[config.mk]
export PLATFORM = asap7
export DESIGN_NAME = reorder_buffer
export DESIGN_NICKNAME = d
export VERILOG_FILES = /design/src/rtl/rob_pkg.sv /design/src/rtl/reorder_buffer.sv
export SDC_FILE = /design/constraint.sdc
export NUM_CORES = 1
export LEC_CHECK = 0
export BUFFER_PORTS_ARGS = -buffer_cell BUFx4_ASAP7_75t_R
export CORE_ASPECT_RATIO = 0.7
export CORE_MARGIN = 1
export CORE_UTILIZATION = 45
export CORNER = BC
export CTS_CLUSTER_SIZE = 14
export DETAILED_ROUTE_END_ITERATION = 10
export PLACE_DENSITY = 0.63
export SETUP_SLACK_MARGIN = 10.0
export SYNTH_ARGS = -nofsm -noshare
export SYNTH_HDL_FRONTEND = slang
export SYNTH_SLANG_ARGS = --single-unit
[constraint.sdc]
# times in ps, capacitances in fF
create_clock -name clk -period 493 [get_ports clk]
set_clock_uncertainty 10 [all_clocks]
set_input_delay 98.6 -clock clk [delete_from_list [all_inputs] [get_ports clk]]
set_output_delay 98.6 -clock clk [all_outputs]
set_load 2 [all_outputs]
[src/rtl/rob_pkg.sv]
// Shared reorder-buffer types: entry layout plus pointer/count widths used by
// the ROB and the rename-side tag allocator.
package rob_pkg;

  localparam int PREG_W = 7;
  localparam int TAG_W  = 4;
  localparam int DEPTH  = 1 << TAG_W;

  typedef logic [TAG_W-1:0]  ptr_t;
  typedef logic [TAG_W:0]    count_t;
  typedef logic [PREG_W-1:0] preg_t;

  typedef struct packed {
    logic  valid;
    logic  complete;
    logic  reg_write;
    logic  is_branch;
    preg_t prd;
    preg_t old_prd;
  } rob_entry_t;

endpackage

[src/rtl/reorder_buffer.sv]
// In-order retirement buffer: records dispatched instructions, marks them complete
// on writeback, retires the head in program order and flushes on a mispredict.
module reorder_buffer
  import rob_pkg::*;
#(
  parameter int PREG_WIDTH = PREG_W,
  parameter int ROB_WIDTH  = TAG_W
) (
  input  logic                  clk,
  input  logic                  reset,
  input  logic                  dispatch_valid,
  input  logic                  dispatch_reg_write,
  input  logic                  dispatch_is_branch,
  input  logic [PREG_WIDTH-1:0] dispatch_prd,
  input  logic [PREG_WIDTH-1:0] dispatch_old_prd,
  input  logic [ROB_WIDTH-1:0]  dispatch_rob_tag,
  output logic                  rob_ready,
  input  logic                  wb_valid,
  input  logic [ROB_WIDTH-1:0]  wb_rob_tag,
  input  logic                  branch_mispredict,
  input  logic [ROB_WIDTH-1:0]  mispredict_tag,
  output logic                  retire_valid,
  output logic [ROB_WIDTH-1:0]  retire_tag,
  output logic                  commit_en,
  output logic [PREG_WIDTH-1:0] commit_old_preg,
  output logic                  tag_error
);

  rob_entry_t       entries [DEPTH];
  ptr_t             head;
  ptr_t             tail;
  count_t           count;
  logic             accept;
  logic             commit_fire;
  ptr_t             mis_next;
  ptr_t             mis_age;
  count_t           flush_count;
  logic [DEPTH-1:0] flush_mask;

  assign rob_ready   = (count != count_t'(DEPTH));
  assign accept      = dispatch_valid && rob_ready && !branch_mispredict;
  assign commit_fire = entries[head].valid && entries[head].complete;
  assign mis_next    = ptr_t'(mispredict_tag) + ptr_t'(1);
  assign mis_age     = ptr_t'(mispredict_tag) - head;
  assign flush_count = count_t'({1'b0, mis_age}) + count_t'(1) - count_t'(commit_fire);

  // Age relative to head orders entries by program order, so "younger than the
  // branch" is simply a larger age; this also holds when the ROB is full.
  always_comb begin
    flush_mask = '0;
    for (int i = 0; i < DEPTH; i++) begin
      flush_mask[i] = branch_mispredict && ((ptr_t'(i) - head) > mis_age);
    end
  end

  always_ff @(posedge clk or posedge reset) begin
    if (reset) begin
      head            <= '0;
      tail            <= '0;
      count           <= '0;
      retire_valid    <= 1'b0;
      retire_tag      <= '0;
      commit_en       <= 1'b0;
      commit_old_preg <= '0;
      tag_error       <= 1'b0;
      for (int i = 0; i < DEPTH; i++) begin
        entries[i] <= '0;
      end
    end else begin
      for (int i = 0; i < DEPTH; i++) begin
        if (flush_mask[i]) begin
          entries[i].valid    <= 1'b0;
          entries[i].complete <= 1'b0;
        end else if (wb_valid && (ptr_t'(wb_rob_tag) == ptr_t'(i)) && entries[i].valid) begin
          entries[i].complete <= 1'b1;
        end
      end

      if (commit_fire) begin
        entries[head].valid    <= 1'b0;
        entries[head].complete <= 1'b0;
        head                   <= head + ptr_t'(1);
      end

      if (accept) begin
        entries[tail] <= '{valid:     1'b1,
                           complete:  1'b0,
                           reg_write: dispatch_reg_write,
                           is_branch: dispatch_is_branch,
                           prd:       preg_t'(dispatch_prd),
                           old_prd:   preg_t'(dispatch_old_prd)};
        if (ptr_t'(dispatch_rob_tag) != tail) begin
          tag_error <= 1'b1;
        end
      end

      if (branch_mispredict) begin
        tail  <= mis_next;
        count <= flush_count;
      end else begin
        if (accept) begin
          tail <= tail + ptr_t'(1);
        end
        count <= count + count_t'(accept) - count_t'(commit_fire);
      end

      // Retire outputs describe the entry retired at this edge.
      retire_valid    <= commit_fire;
      retire_tag      <= commit_fire ? ROB_WIDTH'(head) : '0;
      commit_en       <= commit_fire && entries[head].reg_write;
      commit_old_preg <= (commit_fire && entries[head].reg_write)
                         ? PREG_WIDTH'(entries[head].old_prd) : '0;
    end
  end

endmodule

* Word level (Yosys, flattened, before mapping) *
Index checks and enable logic that the tools add are counted.

cells by class
  $add $sub $neg = 24
  order comparisons = 20
  equality and inequality tests = 17
  muxes and demuxes = 67
  bitwise logic cells = 2
  reduce and logical (&&, ||, !) cells = 58

operator list
  kind                 count
  $bwmux 288           3
  $mux 288             2
  $demux 18 s4         3
  $bmux 18 s4          1
  $mux 18              4
  $gt 4x4->1           16
  $logic_and 1x1->1    54
  $mux 1               48
  $eq 4x4->1 const B   8
  $sub 4x4->4 const A  8
  $mux 17              1
  $eq 4x3->1 const B   4
  $sub 3x4->4 const A  4
  $add 4x1->4 const B  3
  $mux 4               3
  $ge 5x5->1 const B   2
  $lt 5x1->1 const B   2
  $not 4->5            2
  $sub 5x1->5          2
  $eq 4x2->1 const B   2
  $sub 1x4->4 const A  2
  $sub 2x4->4 const A  2
  $mux 7               1
  $add 4x1->5 const B  1
  10 further kinds     10

word-level totals
  register bits = 315
  input port bits = 33
  output and inout bits = 15
  logic and storage cells = 292

* Logic depth before layout (Yosys ltp) *
Gate-level depths: netlist of the first run.

  depth in word-level cells = 10
  gate-level depth with buffers = 15
  gate-level depth less buffers = 13

* Worst setup path after synthesis of the first run *
No wires, ideal clock.

  path type = register to register
  from = register head[1]
  to = register count[4]
  library setup time = 15.0 ps
  arrival = 296.4 ps
  path slack = 171.6 ps
  stages on the path, launching flop included = 16
  buffers on the path = 2
  period minus slack after synthesis = 321.4 ps
  cells stage by stage = DFFASRHQNx1 > BUFx6f > BUFx12f > NAND2x1 > OA211x2 > OA33x2 > AND3x2 > NAND2x2 > AND2x2 > OAI21x1 > FAx1 > INVx1 > OR4x1 > OA21x2 > XNOR2x2 > AOI21x1

between the ends
  longest elaborated chain between the ends = 7
  elaborated cells on any way between the ends = 10
  classes of those cells = 4 x add/sub; 4 x mux; 1 x bitwise; 1 x reduce/logical

ends and longest elaborated chain
  item                                                 RTL line               source
  start, declared                                      reorder_buffer.sv:30   ptr_t head;
  start signal, assigned                               reorder_buffer.sv:82   head <= head + ptr_t'(1);
  branches (longest 6 deep; another with $add 4x1->5)  n/a
  $mux 5 (*)                                           reorder_buffer.sv:97   if (branch_mispredict) begin
  end signal, assigned                                 reorder_buffer.sv:99   count <= flush_count;
  end signal, assigned                                 reorder_buffer.sv:104  count <= count + count_t'(accept) - count_t'(commit_fire);
  end, declared                                        reorder_buffer.sv:32   count_t count;

Every way passes the cells marked *. The select of a mux whose other input is x is not followed.
A chain may end at the register's enable or synchronous reset.

* Final worst setup path of the first run *
  from = register head[0]
  to = register count[4]

Same word-level chain as after synthesis.

==> flow_summary.toml, run 1 <==
[run_status]
status = "finished clean"

[pwr]
cell_internal_pwr_mw = 2.18
p_per_area_nw_per_um2 = 19400
irDropWorstVdd_uv = 6440
p_sw_share_pct = 38.0
clkPwrFrac_pct = 17.4
pwr-share-seq_pct = 30.9
combPwrFrac_pct = 51.7
leakagePower_nw = 92.5
p_sw_mw = 1.34

[global_routing]
grt_remaining_overflow = 0
grt_pass1_vias = 9867
grt_usage_pct = 10.5
grt_pass1_wl_mm = 5.77
grt_max_degree = 75

[critical_path]
crit_path_cell_trace = "INVx1, OA211x2, OA33x2, AND3x2, NAND2x2, AND2x2, OAI21x1, FAx1, INVx1, OR4x1, OA21x2, XNOR2x2, AOI21x1"
cpMostUsedCell = "INVx1"
cp_num_buf_inv = 2
crit_slowest_cell = "DFFASRHQNx1"
reg2reg_depth = 13
r2r_slack_ps = 63
start_kind = "flip-flop"
r2r-start = "head[0]"
critical_path_required_ps = 528
worst-endpoint-arrival_ps = 465
crit_type = "reg2reg"
reg2reg_to = "count[4]"
cp-end-kind = "flip-flop"
critPathMaxFanout = 18
path_delay_family = "compound AO/OA/AOI/OAI gates"
critical-path-max-stage-delay_ps = 73

[routing]
dr.pass1.iters = 4
wire_per_inst_um = 2.57
viasPerCell = 7.81
drcViolationCount = 0
routed_wl_mm = 3.85
num_vias = 11700
drtIter0Drc = 328
detail-route-antenna-nets = 0

[timing]
rsz0062_at_grt = "false"
setup-violations-final = 0
post-route-min-period_ps = 430
finalCritPeriodShare_pct = 87.2
maxSlewViolCount = 0
relSlewSlack_pct = 27.4
max_freq_mhz = 2320
tns_ps = 0
hold_violations = 0
tightest_slew_ps = 232
setup_ws_ps = 62.9

[layout]
drive_gt1_share_pct = 23.3
n_fill_cell = 1889
area_delta_synth_final_pct = 10.1
finalNetCount = 1403
area.sequential_um2 = 70.9
diodes = 0
stdcell_area_um2 = 182
stdcell_count = 1499
multi_input_area_um2 = 80.9

[logic_synthesis]
synth_area_um2 = 165
synth_largest_area_cell = "DFFASRHQNx1"
avgSynthCellArea_um2 = 0.137
ys_ff_latch = 187
synth_cell_type_count = 46
synth.top_cell.area_share_pct = 43.0
yosysMostFrequentCell = "DFFASRHQNx1"
synth_top_cells_by_count = "187 x DFFASRHQNx1, 151 x AO21x1, 128 x INVx1"
synthFlopType = "DFFASRHQNx1"
ys_top_cells_by_area = "DFFASRHQNx1 43%, AO21x1 8.0%, OA211x2 5.9%"
async_flop_share_pct = 100
yosysWarnings = 1
synth-seq-area-share_pct = 43.0
syn_inst = 1204

[floorplan]
coreArea_um2 = 364
num_io_pins = 48
rows = 59
dieArea_um2 = 448
start_util_pct = 45.3
die_x_um = 24.9
die_h_um = 18.0

[placement]
pre_cts_slack_ps = 74.8
dpl_cell_area_um2 = 175
post-dp-hpwl_mm = 2.56
place_inst = 1468
gp_congestion = 0.595
io_buffers = 39

[worst_hold_path]
min_path_type = "reg2reg"
min_from = "entries[107]"
hold_path_end = "entries[107]"
whs_path_depth = 1

[cts]
h-tree-depth = 4
clkSinkCount = 187
clk_pin_slew_ps = 11
clk_latency_ps = 62
clockRootBuffer = "BUFx8"
post_cts_resized = 0
clockBufferDepth = 2
cts_buffers = 17
cts_tree = "done"
cts_hold_buf = 0
cts_setup_buffers = 0

[run]
cap_violations = 0
-- registers in the layout, summed over array words and instances (netlist names) --
register and cells:
count 5, head 4, tag_error 1, retire_tag 4, retire_valid 1, entries 160
tail 4, commit_en 1, commit_old_preg 7
-- routing by layer --
metal / vias to the layer above / global-route usage, % / wire (µm)
M6: 0 / 0 / 0
M1: 4195 / - / -
M5: 2 / 1.71 / 53
M7: - / 0 / 0
M4: 58 / 4.40 / 536
M3: 861 / 18.0 / 1640
M2: 6596 / 27.9 / 1620
-- worst max-delay path by stage --
stage	start	endpoint	slack, ps	depth (start not counted)
6_report	head[0]	count[4]	63	13
3_3_place_gp	head[0]	count[4]	73	13
3_5_place_dp	head[0]	count[4]	75	13
2_1_floorplan	reset	commit_en	31	1
5_1_grt	head[0]	count[4]	54	13
4_1_cts	head[0]	count[4]	71	13
-- cell families after synthesis --
group                      synth area share, %
AOI/OAI and AO/OA                         22.2
xor gates and xnor gates                  4.01
adders and majority gates                0.840
buffers and inverters                     7.97
DFF                                       43.0
other                                   0.0265
and+or+nand+nor                           22.0
-- layout make-up --
| class | count | share of cell area, % |
|---|---|---|
| clock buffer | 23 | 3.45 |
| clock inverter | 8 | 0.377 |
| inverter | 130 | 3.17 |
| multi-input combinational | 792 | 44.5 |
| sequential | 187 | 39.0 |
| tap | 118 | 1.89 |
| tie | 187 | 4.50 |
| timing repair buffer | 54 | 3.01 |
-- power groups by stage --
stage | clock network (mW) | registers [mW] | logic [mW]
final | 0.612 | 1.09 | 1.82
after global routing | 0.634 | 1.10 | 1.89
after CTS | 0.618 | 1.09 | 1.80
after detailed placement | 0 | 1.09 | 1.80
after global placement | 0 | 1.10 | 1.79
after floorplan | 0 | 1.06 | 1.67
-- metrics by stage --
stage	hold WS, ps	util (%)	total power [mW]
final	31.2	49.9	3.52
after CTS	31.2	49.9	3.51
after global routing	32.2	49.9	3.62
after floorplan	28.8	-	2.72
after global placement	30.8	48.0	2.88
after detailed placement	30.5	48.0	2.89
-- layout by cell type (no fill, tap or decap), types with 3 or more instances in the layout --
cell / count
NAND3x1: 4
AND2x2: 55
INVx4: 3
INVx1: 127
AND5x1: 5
BUFx3: 12
AO221x1: 5
XNOR2x2: 37
BUFx16f: 16
BUFx8: 3
XNOR2x1: 3
BUFx4: 39
OR4x1: 8
NOR2x1: 110
INVx3: 5
AO32x1: 14
MAJx2: 9
OA211x2: 84
OR2x2: 9
AOI21x1: 6
AND4x1: 3
OAI21x1: 21
NAND2x1: 97
OAI22x1: 3
OA31x2: 3
DFFASRHQNx1: 187
OA21x2: 25
AND3x1: 39
AO21x1: 151
OR3x1: 67
AO31x2: 4
BUFx6f: 3
AOI211x1: 15
TIEHIx1: 187
No activity file was read; power rests on OpenSTA's default activity.
==> run 2: changes to the inputs <==
--- a/config.mk
+++ b/config.mk
@@ -5,14 +5,15 @@
 export SDC_FILE = /design/constraint.sdc
 export NUM_CORES = 1
 export LEC_CHECK = 0
+export ABC_AREA = 1
 export BUFFER_PORTS_ARGS = -buffer_cell BUFx4_ASAP7_75t_R
 export CORE_ASPECT_RATIO = 0.7
 export CORE_MARGIN = 1
-export CORE_UTILIZATION = 45
+export CORE_UTILIZATION = 36
 export CORNER = BC
 export CTS_CLUSTER_SIZE = 14
 export DETAILED_ROUTE_END_ITERATION = 10
-export PLACE_DENSITY = 0.63
+export PLACE_DENSITY = 0.53
 export SETUP_SLACK_MARGIN = 10.0
 export SYNTH_ARGS = -nofsm -noshare
 export SYNTH_HDL_FRONTEND = slang
==> run 2 against run 1 <==
Net effect:
- design area grew 5.2%
- core utilization shrank 9.3 points
- critical path depth shrank 1
- sequential power shrank 14%
- largest cell class unchanged
==> flow_summary.toml, run 2 <==
[run_status]
status = "finished clean"

[timing]
hold_violations = 0
finalCritPeriodShare_pct = 84.3
tightest_slew_ps = 288
max_freq_mhz = 2410
rsz0062_at_grt = "false"
setup-violations-final = 0
tns_ps = 0
maxSlewViolCount = 0
post-route-min-period_ps = 415
relSlewSlack_pct = 9.92

[logic_synthesis]
synth.top_cell.area_share_pct = 41.4
yosysMostFrequentCell = "INVx1"
synth_largest_area_cell = "DFFASRHQNx1"
synth_compound_area_share_pct = 22.0
synth_xor_area_share_pct = 2.76
avgSynthCellArea_um2 = 0.132
synthFlopType = "DFFASRHQNx1"
synth-seq-area-share_pct = 41.4
synth_cell_type_count = 37
syn_inst = 1299
synth_comb_area_leader = "simple AND/OR/NAND/NOR gates"
ys_top_cells_by_area = "DFFASRHQNx1 41%, NOR2x1 8.8%, AO21x1 8.3%"
synth_adder_area_share_pct = 0.961
ys_ff_latch = 187
synth_area_um2 = 171
synth_top_cells_by_count = "219 x INVx1, 187 x DFFASRHQNx1, 172 x NOR2x1"
async_flop_share_pct = 100
yosys.area_share.simple_pct = 23.2
yosysWarnings = 1

[layout]
area_delta_synth_final_pct = 11.5
largest_reg_flops = 160
postLayoutCoreUtil_pct = 40.6
drive_gt1_share_pct = 15.0
n_fill_cell = 2443
reg_top3 = "entries (160), commit_old_preg (7), count (5)"
final_cell_mix = "218 x INVx1, 187 x DFFASRHQNx1, 187 x TIEHIx1, 172 x NOR2x1, 162 x AO21x1"
multi_input_area_um2 = 83.8
diodes = 0
layout_commonest_cell = "INVx1"
area.sequential_um2 = 70.9
finalNetCount = 1526
largest-register = "entries"

[cts]
cts_setup_buffers = 0
post_cts_resized = 0
clkSinkCount = 187
clockRootBuffer = "BUFx8"
clk_latency_ps = 63
cts_tree = "done"
h-tree-depth = 4
cts_buffers = 17
clk_pin_slew_ps = 11
cts_hold_buf = 0
clockBufferDepth = 2

[routing]
wl_m3_mm = 1.80
m2_length_mm = 2.06
num_vias = 12300
wire_per_inst_um = 2.63
dr.pass1.iters = 4
drcViolationCount = 0
detail-route-antenna-nets = 0
viasPerCell = 7.38
wl_m4_um = 481
routed_wl_mm = 4.40
drtIter0Drc = 232

[global_routing]
grt_max_degree = 65
grt_remaining_overflow = 0
grt_pass1_wl_mm = 6.44
grt_usage_pct = 9.33
grt_pass1_vias = 10400

[critical_path]
critPathMaxFanout = 30
startpoint = "head[1]"
reg2reg_to = "entries[233]"
crit_type = "reg2reg"
start_kind = "flip-flop"
critical_path_required_ps = 526
reg2reg_depth = 12
cp-endpoint = "entries[233]"
worst-endpoint-arrival_ps = 449
r2r_slack_ps = 78
r2r-start = "head[1]"
cp-end-kind = "flip-flop"

[placement]
gp_congestion = 0.592
post-dp-hpwl_mm = 3.07
io_buffers = 39

[pwr]
p_per_area_nw_per_um2 = 16000
irDropWorstVdd_uv = 4680
leakagePower_nw = 91.7

[floorplan]
die_h_um = 20.3
dieArea_um2 = 569
rows = 67
num_io_pins = 48
start_util_pct = 36.4
die_x_um = 28.1
coreArea_um2 = 471

[worst_hold_path]
min_path_type = "reg2reg"
whs_path_depth = 2

[run]
cap_violations = 0
run 2: layout make-up:
cell class                 instances  area share [%]
inverter                         227            5.32
clock inverter                    11           0.641
tap                              168            2.56
timing repair buffer              61            3.12
sequential                       187            37.1
multi-input combinational        811            43.9
clock buffer                      21            3.12
tie                              187            4.28
run 2: logic make-up after synthesis:
family                     count (synthesis)
other                                      1
xor gates and xnor gates                  29
DFF                                      187
adders and majority gates                 12
AOI/OAI and AO/OA                        345
buffers and inverters                    300
and+or+nand+nor                          425
run 2: worst min-delay path by stage:
stage | from | end | slack [ps]
after global routing | entries[249] | entries[249] | 39
after global placement | tag_error | tag_error | 36
after CTS | tag_error | tag_error | 37
after floorplan | entries[234] | entries[234] | 36
final | tag_error | tag_error | 37
after detailed placement | tag_error | tag_error | 36
run 2: worst max-delay path, cell delays in order, from the launching register on:
cell and delay (ps):
DFFASRHQNx1 99, INVx2 49, OAI21x1 16, AOI21x1 11
NOR2x1 12, NAND2x1 15, NAND2x2 15, BUFx3 37
NOR2x1 42, NAND2x1 23, AND2x2 19, OAI21x1 9
NAND2x1 8
run 2: report_power, final:
group / leakage, nW / internal [mW] / total [mW] / switching, mW
clock: 6.72 / 0.359 / 0.616 / 0.257
combinational: 64.5 / 0.615 / 1.51 / 0.895
sequential: 20.4 / 0.814 / 0.938 / 0.124
total: 91.7 / 1.79 / 3.06 / 1.28
run 2: metal layers:
metal	vias up	part of all wire (%)	track usage, %
M2	7106	47	26.6
M5	0	1.1	1.17
M6	0	0	0
M1	4392	-	-
M4	53	11	2.90
M7	-	0	0
M3	791	41	15.4
run 2: per-stage QoR:
stage	instances	total power [mW]	setup WS, ps	hold WS, ps	area (µm²)
final	1673	3.06	77.6	36.9	191
after CTS	1673	3.07	95.9	36.9	191
after global routing	1673	3.17	67.9	38.5	191
after global placement	1641	2.44	99.9	36.1	184
after floorplan	1485	2.30	31.5	35.8	180
after detailed placement	1641	2.45	99.6	36.3	184
==> run 3: changes to the inputs <==
--- a/config.mk
+++ b/config.mk
@@ -13,7 +13,7 @@
 export CORNER = BC
 export CTS_CLUSTER_SIZE = 14
 export DETAILED_ROUTE_END_ITERATION = 10
-export PLACE_DENSITY = 0.53
+export PLACE_DENSITY = 0.55
 export SETUP_SLACK_MARGIN = 10.0
 export SYNTH_ARGS = -nofsm -noshare
 export SYNTH_HDL_FRONTEND = slang
==> constraint.sdc (replaced) <==
# times in ps, capacitances in fF
create_clock -name clk -period 357 [get_ports clk]
set_clock_uncertainty 10 [all_clocks]
set_input_delay 71.4 -clock clk [delete_from_list [all_inputs] [get_ports clk]]
set_output_delay 71.4 -clock clk [all_outputs]
set_load 2 [all_outputs]
==> run 3 against run 2 <==
Net effect:
- register-to-register slack worse by 55 ps
- global-route usage fell by 0.19 points
- combinational power grew 42%
==> flow_summary.toml, run 3 (synthesis results as in run 2) <==
[routing]
routed_wl_mm = 4.33
drtIter0Drc = 260
num_vias = 12400
wire_per_inst_um = 2.56
drcViolationCount = 0
detail-route-antenna-nets = 0
dr.pass1.iters = 4
viasPerCell = 7.31

[pwr]
irDropWorstVdd_uv = 6250
pwr-share-seq_pct = 30.0
cell_internal_pwr_mw = 2.50
p_per_area_nw_per_um2 = 22100
combPwrFrac_pct = 50.3
p_sw_share_pct = 41.4
clkPwrFrac_pct = 19.7
leakagePower_nw = 94.6
p_sw_mw = 1.76

[floorplan]
num_io_pins = 48
start_util_pct = 36.4
dieArea_um2 = 569
rows = 67
die_h_um = 20.3
die_x_um = 28.1
coreArea_um2 = 471

[cts]
h-tree-depth = 4
cts_buffers = 17
clk_latency_ps = 63
clockBufferDepth = 2
cts_tree = "done"
clockRootBuffer = "BUFx8"
clk_pin_slew_ps = 12
clkSinkCount = 187

[layout]
area.sequential_um2 = 70.9
layout_commonest_cell = "INVx1"
area_delta_synth_final_pct = 12.7
final_cell_mix = "218 x INVx1, 187 x DFFASRHQNx1, 187 x TIEHIx1, 171 x NOR2x1, 162 x AO21x1"
multi_input_area_um2 = 84.0
finalNetCount = 1546
diodes = 0
reg_top3 = "entries (160), commit_old_preg (7), count (5)"
stdcell_area_um2 = 193
largest_reg_flops = 160
drive_gt1_share_pct = 16.2
largest-register = "entries"
n_fill_cell = 2380

[run_status]
status = "finished clean"

[timing]
tns_ps = 0
hold_violations = 0
max_freq_mhz = 2990
maxSlewViolCount = 0
finalCritPeriodShare_pct = 93.6
rsz0062_at_grt = "false"
relSlewSlack_pct = 37.6
tightest_slew_ps = 200
post-route-min-period_ps = 334
setup-violations-final = 0

[critical_path]
startpoint = "head[0]"
critPathMaxFanout = 8
worst-endpoint-arrival_ps = 372
crit_type = "reg2reg"
start_kind = "flip-flop"
critical_path_required_ps = 394
cp-end-kind = "flip-flop"
r2r-start = "head[0]"

[global_routing]
grt_pass1_wl_mm = 6.37
grt_usage_pct = 9.14
grt_pass1_vias = 10400
grt_max_degree = 89
grt_remaining_overflow = 0

[worst_hold_path]
min_path_type = "in2reg"
min_from = "dispatch_old_prd[5]"

[placement]
dpl_cell_area_um2 = 185
io_buffers = 39
post-dp-hpwl_mm = 3.13
gp_congestion = 0.595

[run]
cap_violations = 0
==> run 3: layout make-up <==
cell class | count | share of cell area (%)
Clock buffer | 21 | 3.14
Clock inverter | 9 | 0.393
Inverter | 227 | 5.27
Multi-Input combinational cell | 811 | 43.5
Sequential cell | 187 | 36.7
Tap cell | 168 | 2.54
Tie cell | 187 | 4.24
Timing Repair Buffer | 81 | 4.19
==> run 3: per-layer routing <==
metal | routed length (µm) | GRT usage (%) | vias up
M7 | 0 | 0 | -
M6 | 0 | 0 | 0
M5 | 37 | 0.987 | 0
M4 | 447 | 2.41 | 39
M3 | 1780 | 15.0 | 773
M2 | 2070 | 26.8 | 7116
M1 | - | - | 4428
==> run 3: power groups by stage <==
| stage | Combinational [mW] | Sequential, mW | Clock, mW |
|---|---|---|---|
| global route | 2.24 | 1.29 | 0.872 |
| global placement | 2.09 | 1.29 | 0 |
| CTS | 2.11 | 1.28 | 0.847 |
| finish | 2.14 | 1.28 | 0.840 |
| detailed placement | 2.10 | 1.30 | 0 |
| floorplan | 1.90 | 1.27 | 0 |
==> run 3: worst paths after layout <==
check,slack [ps],endpoint,cells past startpoint
min in group asynchronous,30,entries[0],2
setup reg to reg,23,count[4],18
setup / recovery,23,count[4],18
hold / removal,28,entries[167],2
hold reg to reg,38,entries[234],2
max in group asynchronous,197,entries[106],3
==> run 3: stage by stage <==
step                      power, mW  util (%)  setup WS [ps]  hold slack (ps)  cells
after floorplan                3.17         -           41.3             35.8   1485
after global placement         3.38      39.4           12.0             36.8   1657
after detailed placement       3.39      39.4           10.5             36.3   1657
after CTS                      4.23      40.8           10.1             26.2   1687
after global routing           4.40      41.0           9.85             27.1   1691
final                          4.26      41.0           22.7             27.8   1691
==> run 3: timing repair <==
item / 4_1_cts / 5_1_grt
setup endpoints to repair: 1 / 8
hold buffers: 0 / 0
setup buffers: 0 / 3
cloned: 0 / 1
resized for setup: 1 / 5
pin swaps: 0 / 1
==> run 3: worst max-delay path: stages, from the launching register on <==
cell	delay (ps)
DFFASRHQNx1	42
BUFx6f	16
BUFx4	26
NOR2x1	12
OAI21x1	12
AOI21x1	10
NOR2x1	13
NAND2x2	12
NAND2x2	13
INVx2	13
NAND2x2	13
NAND2x1	12
NAND2x1	13
FAx1	15
INVx1	14
NOR2x1	12
AO32x1	26
OA21x2	19
AOI21x1	9
